### src/rtl/moore_seq_detector_param.sv
// Parametrised Moore serial sequence detector: KMP-style prefix tracking of an arbitrary
// pattern, runtime overlap mode, sample enable and a saturating hit counter.
module moore_seq_detector_param #(
   parameter int          PAT_LEN = 4,
   parameter logic [15:0] PATTERN = 16'b0000_0000_0000_1011,
   parameter int          CNT_W   = 8,
   localparam int         SW      = $clog2(PAT_LEN + 1)
) (
   input  logic             inputClk,
   input  logic             inputReset,
   input  logic             inputW,
   input  logic             inputEnable,
   input  logic             inputOverlap,
   output logic             outputZ,
   output logic [SW-1:0]    outputState,
   output logic [CNT_W-1:0] outputCount
);

   localparam int TAB_N = 2 ** SW;

   // Pattern bit in arrival order: index 0 is the first bit received.
   function automatic logic pat_bit(input int idx);
      return PATTERN[4'(PAT_LEN - 1 - idx)];
   endfunction

   // Longest pattern prefix that is a suffix of (prefix of length s, then bit b).
   function automatic int calc_next(input int s, input logic b);
      int   best;
      int   pos;
      logic ok;
      logic ch;
      best = 0;
      for (int k = 1; k <= PAT_LEN; k++) begin
         ok = 1'b1;
         if (k > s + 1) begin
            ok = 1'b0;
         end else begin
            for (int i = 0; i < k; i++) begin
               pos = s + 1 - k + i;
               ch  = (pos < s) ? pat_bit(pos) : b;
               if (ch != pat_bit(i)) begin
                  ok = 1'b0;
               end else begin
                  ok = ok;
               end
            end
         end
         if (ok) begin
            best = k;
         end else begin
            best = best;
         end
      end
      return best;
   endfunction

   // Longest proper suffix of the whole pattern that is also one of its prefixes.
   function automatic int calc_fail();
      int   best;
      logic ok;
      best = 0;
      for (int k = 1; k < PAT_LEN; k++) begin
         ok = 1'b1;
         for (int i = 0; i < k; i++) begin
            if (pat_bit(PAT_LEN - k + i) != pat_bit(i)) begin
               ok = 1'b0;
            end else begin
               ok = ok;
            end
         end
         if (ok) begin
            best = k;
         end else begin
            best = best;
         end
      end
      return best;
   endfunction

   localparam logic [SW-1:0]    FULL_S  = SW'(PAT_LEN);
   localparam logic [SW-1:0]    FAIL_S  = SW'(calc_fail());
   localparam logic [CNT_W-1:0] CNT_MAX = {CNT_W{1'b1}};

   logic [TAB_N-1:0][SW-1:0] next0_s;
   logic [TAB_N-1:0][SW-1:0] next1_s;

   // Transition table is constant: each entry folds to a literal at elaboration.
   for (genvar gs = 0; gs < TAB_N; gs++) begin : g_tab
      if (gs < PAT_LEN) begin : g_live
         assign next0_s[gs] = SW'(calc_next(gs, 1'b0));
         assign next1_s[gs] = SW'(calc_next(gs, 1'b1));
      end else begin : g_pad
         assign next0_s[gs] = {SW{1'b0}};
         assign next1_s[gs] = {SW{1'b0}};
      end
   end

   logic [SW-1:0]    state_q, state_d;
   logic             z_q, z_d;
   logic [CNT_W-1:0] count_q, count_d;
   logic [SW-1:0]    base_s;
   logic [SW-1:0]    step_s;

   // Collapse a completed match (overlap-dependent), then take one step on the sampled bit.
   always_comb begin
      base_s  = state_q;
      step_s  = {SW{1'b0}};
      state_d = state_q;
      z_d     = z_q;
      count_d = count_q;
      if (state_q == FULL_S) begin
         base_s = inputOverlap ? FAIL_S : {SW{1'b0}};
      end else begin
         base_s = state_q;
      end
      step_s = inputW ? next1_s[base_s] : next0_s[base_s];
      if (inputEnable) begin
         state_d = step_s;
         z_d     = (step_s == FULL_S);
         if ((step_s == FULL_S) && (count_q != CNT_MAX)) begin
            count_d = count_q + {{(CNT_W-1){1'b0}}, 1'b1};
         end else begin
            count_d = count_q;
         end
      end else begin
         state_d = state_q;
         z_d     = z_q;
         count_d = count_q;
      end
   end

   // State, Moore output and hit counter registers; reset wins over enable.
   always_ff @(posedge inputClk) begin
      if (inputReset) begin
         state_q <= {SW{1'b0}};
         z_q     <= 1'b0;
         count_q <= {CNT_W{1'b0}};
      end else begin
         state_q <= state_d;
         z_q     <= z_d;
         count_q <= count_d;
      end
   end

   assign outputZ     = z_q;
   assign outputState = state_q;
   assign outputCount = count_q;

endmodule

### config.mk
export PLATFORM = asap7
export DESIGN_NAME = moore_seq_detector_param
export DESIGN_NICKNAME = d
export VERILOG_FILES = /design/src/rtl/moore_seq_detector_param.sv
export SDC_FILE = /design/constraint.sdc
export NUM_CORES = 1
export LEC_CHECK = 0
export BUFFER_PORTS_ARGS = -buffer_cell BUFx4_ASAP7_75t_R
export CAP_MARGIN = 20
export CORE_MARGIN = 1.2
export CORE_UTILIZATION = 46
export CORNER = BC
export DETAILED_ROUTE_END_ITERATION = 7
export PLACE_DENSITY = 0.73
export SLEW_MARGIN = 5
export SYNTH_ARGS = -nofsm -noshare
export SYNTH_HDL_FRONTEND = slang
export SYNTH_SLANG_ARGS = --single-unit
### constraint.sdc
# times in ps, capacitances in fF
create_clock -name inputClk -period 163 [get_ports inputClk]
set_input_delay 40.75 -clock inputClk [delete_from_list [all_inputs] [get_ports inputClk]]
set_output_delay 40.75 -clock inputClk [all_outputs]
set_load 2 [all_outputs]
# Word-level counts from Yosys, hierarchy flattened
# Memory sizes are Yosys's and may differ from the RTL's.
# Cells that the tools add are included.
dict set report totals {
  regBits 12
  romBits 48
  input_bits 5
  out_inout_bits 12
  elab_cells 17
  memories 2
}
dict set report classes {
  add_sub_neg 1
  order_cmp 1
  n_eq_ne 3
  mux 5
  reduce_logical 2
}
# name words width read_ports rd_clocked_by_memory_dff wr line
set mem_list {}
lappend mem_list {{(no name shown)} 8 3 1 0 0 116} ;# step_s = inputW ? next1_s[base_s] : next0_s[base_s];
lappend mem_list {{(no name shown)} 8 3 1 0 0 116}
# cell count
set op_table {}
lappend op_table {{3-bit two-way mux} 4}
lappend op_table {{8-bit by 1-bit adder with 8-bit output, second input constant} 1}
lappend op_table {{8-bit != test, second input constant} 1}
lappend op_table {{3-bit == test, second input constant} 2}
lappend op_table {{3-bit by 4-bit less-than comparator with 1-bit output, second input constant} 1}
lappend op_table {{2-bit AND reduction} 1}
lappend op_table {{1-bit logical AND} 1}
lappend op_table {{1-bit two-way mux} 1}

# Depth between registers and ports, before layout
# Gate-level depths: netlist of run 1.
dict set report depth {
  word_depth 8
  depth_mapped 4
  ltp_nobuf 4
}

==> flow_metrics.tcl, run 1 <==
set metrics [dict create \
    track_usage_pct 5.26 \
    worst-path-stages 3 \
    cts_tree "built" \
    design.core.area_sq_um 17.1 \
    cts.sinks 11 \
    critPathMaxFanout 4 \
    place.gp.congestion 0.537 \
    avgSynthCellArea_sq_um 0.123 \
    pre_cts_ws_ps -11.3 \
    synth.most_common_cell "INVx1" \
    async_flop_share_pct 0 \
    power_leakage_nw 9.12 \
    grt_max_degree 8 \
    synthTopCellsByArea "DFFHQNx1, INVx1, OA21x2" \
    worstSetupEndpointType "output port" \
    num_antenna_cells 0 \
    grt-ovfl-total 0 \
    cp_slowest_cell "DFFHQNx1" \
    setup_slack_ps 3.54 \
    ir_worst_vdd_uv 5090 \
    hold_path_class "in -> reg" \
    required_ps 122 \
    timing.final.crit_share_pct 97.8 \
    grt_pass1_wl_microns 290 \
    status "complete, no violations" \
    cts-root-buf "BUFx2" \
    yosysTopAreaCell "DFFHQNx1" \
    wl_m4_microns 12 \
    relSlewSlack_pct 87.3 \
    crit_buf_inv 3 \
    critPathTopFamily "buffers and inverters" \
    finalSetupViolCount 0 \
    skew_ps 1.79 \
    tightest_slew_ps 40.7 \
    cp-startpoint "outputCount[1]" \
    reg2reg_to "outputCount[6]" \
    rows 15 \
    drive_above_1_share_pct 54.4 \
    start_util_pct 49.9 \
    yosysUniqueCellTypes 23 \
    synth-seq-area-share_pct 37.7 \
    areaGrowthSynthToFinish_pct 47.8 \
    synth_top_area_share_pct 37.7 \
    ant_nets 0 \
    clk_pin_slew_ps 16 \
    dieArea_sq_um 44.9 \
    synth_cells 69 \
    grt_pass1_vias 715 \
    cts_buffers 3 \
    synth_warnings 1 \
    r2r_setup_slack_ps 4 \
    hold_viol_final 0 \
    ys.flop_type "DFFHQNx1" \
    fin_util_pct 73.8 \
    period_needed_ps 159 \
    wirelength_m2_microns 71 \
    final_cells 133 \
    io_buffers 16 \
    dpl.hpwl_microns 146 \
    dieWidth_microns 6.70 \
    via_per_inst 5.83 \
    clock_path_buffers 2 \
    m3_length_microns 84 \
    syn-num-nets 74 \
    ys_ff_latch 11 \
    dr_total_vias 775 \
    reg2regPathDepth 4 \
    drt_pass1_iterations 2 \
    final_net_count 109 \
    syn-cell-area_sq_um 8.52 \
    rsz0062_at_grt "false" \
    drcViolationCount 0 \
    drt_wl_total_microns 179 \
    r2r_start "outputState[1]" \
    dpl-instance-area_sq_um 12.1 \
    fmax_ghz 6.27 \
    crit_end "outputCount[1]" \
    io_pins 17 \
    drt_iter0_drc 10 \
    fin_setup_tns_ps 0 \
    path_cells "BUFx3 -> INVx1 -> BUFx4" \
    timing.hold.ws_ps 23.7 \
    start_kind "flop" \
    postLayoutCellArea_sq_um 12.6 \
    die_h_microns 6.70 \
    cts_hold_buf 0 \
    arrival_ps 119 \
    final-max-slew-violation-count 0 \
    clock_latency_ps 30 \
    crit_type "reg -> out" \
    cp_slowest_stage_delay_ps 40 \
    synthTopCellsByCount "INVx1, DFFHQNx1, OA21x2" \
    wire_per_inst_microns 1.35 \
    cts_max_level 1 \
    post_cts_resized 0 \
    max_cap_violations 0 \
    power_density_nw_per_um2 15200 \
    power_mw 0.191 \
    place_inst 127 \
]
cells by family (layout without fill, tap and decap cells):
logic type / Yosys count / after routing / share of synthesized area [%]
AND/OR/NAND/NOR: 23 / 23 / 26.7
AO/OA/AOI/OAI: 17 / 17 / 24.5
buffers and inverters: 17 / 51 / 9.59
flip-flops: 11 / 11 / 37.7
adder cells (fa/ha/maj): 1 / 1 / 1.54
routing by layer:
metal  GRT usage (%)  share of wire, %  up-vias
M7                 0                 0        -
M6                 0                 0        0
M5              2.79               6.1        0
M4              1.84               6.7       16
M3              10.1                47       37
M2              11.0                40      409
M1                 -                 -      313
worst min-delay path by stage:
stage | slack [ps] | depth (start not counted) | endpoint | startpoint
after global routing | 23 | 2 | outputCount[7] | inputReset
after CTS | 24 | 2 | outputCount[7] | inputReset
after detailed placement | 39 | 1 | outputCount[7] | outputCount[7]
after global placement | 38 | 1 | outputCount[7] | outputCount[7]
final | 24 | 2 | outputCount[7] | inputReset
after floorplan | 35 | 1 | outputCount[7] | inputReset
placed cells by master (no fill, tap or decap):
cell type,netlist,routed
AND2x2,1,1
AND3x1,2,2
AND4x1,2,2
AND4x2,1,1
AND5x1,3,3
AO21x1,3,3
AOI211x1,1,1
AOI21x1,1,1
BUFx2,1,4
BUFx3,0,15
BUFx4,0,16
DFFHQNx1,11,10
DFFHQNx2,0,1
INVx1,15,14
INVx2,0,1
INVx4,1,1
MAJx2,1,1
NOR2x1,4,4
OA211x2,4,4
OA21x2,5,5
OA31x2,2,2
OAI21x1,1,1
OR2x2,3,3
OR3x1,3,3
OR4x1,1,1
OR5x1,2,2
OR5x2,1,1
cell type report:
cell class | instances | area, sq um
sequential | 11 | 3.22
inverter | 16 | 0.758
fill | 91 | 4.48
multi-input combinational | 41 | 4.49
clock buffer | 4 | 0.292
timing repair buffer | 31 | 2.95
tap | 30 | 0.875
where the power goes:
| group | switching (mW) | total [mW] | internal (mW) |
|---|---|---|---|
| logic | 0.00847 | 0.0198 | 0.0114 |
| registers | 0.000926 | 0.104 | 0.103 |
| clock network | 0.0351 | 0.0677 | 0.0326 |
| total | 0.0445 | 0.191 | 0.147 |
repair_timing:
item | 4_1_cts | 5_1_grt
setup buffers | 0 | 2
endpoints found under the hold margin | 0 | 0
endpoints found under the setup margin | 0 | 4
flip-flops by register name, indices dropped and copies added (netlist names):
register and flops:
outputCount 8, outputState 3
No activity file was read; power rests on OpenSTA's default activity.
==> run 2, diff against run 1 <==
- GPL_TIMING_DRIVEN: default -> 0
- PLACE_DENSITY: 0.73 -> 0.78
==> run 2 against run 1 <==
Net effect: register-to-register slack worse by 3 ps; die area unchanged; combinational power down 21%; fmax down 1.9%; setup slack worse by 3.2 ps; via count down 5.3%; cell area down 4.6%; first-iteration DRC count down 30%; final cell count down 7.5%; non-clock buffer count down 10; largest cell class unchanged; largest power group unchanged; highest routed layer unchanged.
==> flow_metrics.tcl, run 2 (same netlist as run 1, synthesis figures left out) <==
set metrics [dict create \
    final_cells 123 \
    dpl.hpwl_microns 131 \
    multi_input_area_sq_um 4.74 \
    place.gp.congestion 0.471 \
    cts_max_level 1 \
    die_h_microns 6.70 \
    crit_type "reg -> reg" \
    timing.hold.ws_ps 22.1 \
    pre_cts_ws_ps -17.4 \
    clock_path_buffers 2 \
    dieWidth_microns 6.70 \
    min_from "inputReset" \
    rows 15 \
    grt_pass1_vias 686 \
    fillers 99 \
    drt_pass1_iterations 2 \
    r2r_start "outputCount[0]" \
    largest_reg_flops 8 \
    timing.final.crit_share_pct 99.8 \
    cts_hold_buf 0 \
    via_per_inst 5.97 \
    skew_ps 1.90 \
    dr_total_vias 734 \
    rsz0062_at_grt "true" \
    track_usage_pct 5.18 \
    grt_max_degree 9 \
    start_util_pct 49.9 \
    tightest_slew_ps 40.4 \
    dpl-instance-area_sq_um 11.1 \
    layout_common_cells "BUFx4, INVx1, DFFHQNx1" \
    ant_nets 0 \
    power_density_nw_per_um2 15800 \
    dieArea_sq_um 44.9 \
    cts_buffers 3 \
    power_leakage_nw 8.07 \
    drt_iter0_drc 7 \
    setup_slack_ps 0.374 \
    clk_pin_slew_ps 17 \
    wire_per_inst_microns 1.44 \
    finalSetupViolCount 0 \
    hold_viol_final 0 \
    grt-ovfl-total 0 \
    final_net_count 99 \
    cp-startpoint "outputCount[0]" \
    grt_pass1_wl_microns 291 \
    fin_setup_tns_ps 0 \
    drive_above_1_share_pct 54.8 \
    critPathMaxFanout 6 \
    relSlewSlack_pct 87.4 \
    cts-root-buf "BUFx2" \
    fmax_ghz 6.15 \
    postLayoutCellArea_sq_um 12.0 \
    io_buffers 16 \
    clock_latency_ps 30 \
    areaGrowthSynthToFinish_pct 40.9 \
    final-max-slew-violation-count 0 \
    register_area_sq_um 3.25 \
    drt_wl_total_microns 177 \
    cts_tree "built" \
    power_mw 0.190 \
    status "complete, no violations" \
    ir_worst_vdd_uv 7060 \
    start_kind "flop" \
    required_ps 185 \
    io_pins 17 \
    hold_path_class "in -> reg" \
    num_antenna_cells 0 \
    arrival_ps 184 \
    design.core.area_sq_um 17.1 \
    cts.sinks 11 \
    place_inst 115 \
    drcViolationCount 0 \
    worstSetupEndpointType "flop" \
    max_cap_violations 0 \
    fin_util_pct 70.3 \
    layout_commonest_cell "BUFx4" \
    period_needed_ps 163 \
]
-- run 2: cell types whose count changed in the layout (fill, tap and decap cells not counted) --
cell      previous run  this run
AND5x1               3         2
DFFHQNx2             1         3
OR5x2                1         2
AND5x2               0         1
DFFHQNx1            10         8
OR5x1                2         1
BUFx3               15         5
NOR2x2               0         1
BUFx4f               0         1
NOR2x1               4         3
BUFx4               16        15
-- run 2: final timing paths --
path                                       end  slack (ps)  cells after the start
worst min-delay path            outputCount[7]          22                      2
worst max register to register  outputCount[1]         0.4                      4
worst max-delay path            outputCount[1]         0.4                      4
worst min register to register  outputCount[7]          39                      1
-- run 2: cell type report --
type	instances	area share (%)
Buffer	1	0.729
Sequential cell	11	27.1
Clock buffer	4	2.43
Tap cell	30	7.29
Inverter	16	6.32
Multi-Input combinational cell	41	39.5
Timing Repair Buffer	20	16.6
-- run 2: critical path, stage by stage, from the launching register on --
cell	delay, ps
DFFHQNx2	47
OR5x2	51
OR2x2	25
AND3x1	19
OAI21x1	11
-- run 2: where the power goes --
part	switching (mW)	total (mW)	leakage, nW	internal, mW
Combinational	0.00744	0.0157	5.95	0.00826
Sequential	0.00152	0.104	1.94	0.103
Clock	0.0372	0.0698	0.174	0.0326
-- run 2: layer usage --
metal | wire length, microns | track usage [%]
M2 | 63 | 10.2
M3 | 90 | 10.4
M4 | 16 | 2.62
M5 | 7 | 2.10
M6 | 0 | 0
M7 | 0 | 0
-- run 2: repair_timing --
| action | 4_1_cts | 5_1_grt |
|---|---|---|
| gates resized for setup | 3 | 4 |
| setup buffers | 0 | 4 |
| setup endpoints to repair | 4 | 9 |
| pin swaps | 1 | 1 |
==> run 3, diff against run 2 <==
- CAP_MARGIN: 20 -> default
- CORE_UTILIZATION: 46 -> 50
- PLACE_DENSITY: 0.78 -> 0.81
- clock period: 163 -> 170 ps (I/O delays scaled with it)
==> run 3 against run 2 <==
Net effect: critical path depth shrank 1; largest power group unchanged; first-iteration DRC count increased by 86%; combinational power is 4% lower; clock power shrank 7.4%; sequential power shrank 4%; cell area decreased by 4.5%; largest cell class unchanged.
==> flow_metrics.tcl, run 3 (same netlist as run 1, synthesis figures left out) <==
set metrics [dict create \
    start_util_pct 55.6 \
    clk_pin_slew_ps 15 \
    crit_buf_inv 3 \
    cp_slowest_cell "DFFHQNx2" \
    postLayoutCellArea_sq_um 11.5 \
    dpl-instance-area_sq_um 11.0 \
    cts.sinks 11 \
    largest_reg_flops 8 \
    m3_length_microns 68 \
    dieWidth_microns 6.53 \
    rows 14 \
    cts_buffers 3 \
    grt_pass1_wl_microns 273 \
    final_cells 119 \
    layout_common_cells "BUFx4, INVx1, DFFHQNx1" \
    ir_worst_vdd_uv 5100 \
    fin_util_pct 74.9 \
    path_cells "INVx4 -> BUFx2 -> BUFx4" \
    critPathMaxFanout 5 \
    max_cap_violations 0 \
    grt_max_degree 9 \
    rsz0062_at_grt "false" \
    dieArea_sq_um 42.6 \
    pre_cts_ws_ps -10.6 \
    hold_viol_final 0 \
    grt_pass1_vias 662 \
    ant_nets 0 \
    via_per_inst 6.16 \
    relSlewSlack_pct 87.3 \
    dpl.hpwl_microns 124 \
    cts_tree "built" \
    place.gp.congestion 0.503 \
    critPathTopFamily "flip-flops" \
    start_kind "flop" \
    cts_max_level 1 \
    num_antenna_cells 0 \
    power_density_nw_per_um2 15700 \
    track_usage_pct 5.03 \
    clock_latency_ps 29 \
    hold_path_class "in -> reg" \
    fmax_ghz 6.03 \
    final_net_count 97 \
    place_inst 113 \
    fin_setup_tns_ps 0 \
    areaGrowthSynthToFinish_pct 34.6 \
    wire_per_inst_microns 1.38 \
    timing.hold.ws_ps 24.4 \
    final-max-slew-violation-count 0 \
    power_mw 0.179 \
    setup_slack_ps 4.19 \
    wirelength_m2_microns 70 \
    io_buffers 16 \
    io_pins 17 \
    power_leakage_nw 7.48 \
    die_h_microns 6.53 \
    drt_pass1_iterations 2 \
    worstSetupEndpointType "output port" \
    drive_above_1_share_pct 48.4 \
    cp_slowest_stage_delay_ps 53 \
    status "complete, no violations" \
    wl_m4_microns 14 \
    design.core.area_sq_um 15.3 \
    skew_ps 1.42 \
    grt-ovfl-total 0 \
    period_needed_ps 166 \
    clock_path_buffers 2 \
    cts-root-buf "BUFx2" \
    timing.final.crit_share_pct 97.5 \
    dr_total_vias 733 \
    tightest_slew_ps 40.7 \
    drt_iter0_drc 13 \
    crit_type "reg -> out" \
    required_ps 128 \
    arrival_ps 123 \
    drcViolationCount 0 \
    drt_wl_total_microns 164 \
    layout_commonest_cell "BUFx4" \
    finalSetupViolCount 0 \
]
-- run 3: repair_timing --
action / 4_1_cts / 5_1_grt
setup buffers: 0 / 2
resized for setup: 0 / 1
hold buffers: 0 / 0
setup endpoints to repair: 0 / 4
endpoints found under the hold margin: 0 / 0
-- run 3: path summary, 6_finish.rpt --
check	startpoint	end	slack, ps	depth (start not counted)
worst max-delay path	outputState[2]	outputState[2]	4	3
worst min-delay path	inputReset	outputCount[7]	24	2
worst max register to register	outputState[0]	outputCount[2]	5	4
worst min register to register	outputCount[7]	outputCount[7]	39	1
-- run 3: per-layer routing --
metal  global-route usage, %  part of all wire [%]  vias up
M1                         -                     -      289
M2                      11.4                    43      376
M3                      8.44                    41       52
M4                      2.40                   8.5       16
M5                      2.56                   6.1        0
M6                         0                     0        0
M7                         0                     0        -
-- run 3: report_power, final --
part	internal, mW	switching (mW)
clock network	0.0312	0.0334
logic	0.00819	0.00691
registers	0.0985	0.00132
-- run 3: worst register-to-register path: stages (launching register included) --
cell and delay, ps:
DFFHQNx1 47, INVx1 18, AND5x1 44, AND5x1 34
OA21x2 16
-- run 3: area by class of cell --
class,count,area [sq um]
buffer,1,0.0729
timing repair buffer,18,1.81
inverter,16,0.744
clock buffer,4,0.292
tap,28,0.816
multi-input combinational,41,4.51
sequential,11,3.22
fill,80,3.85
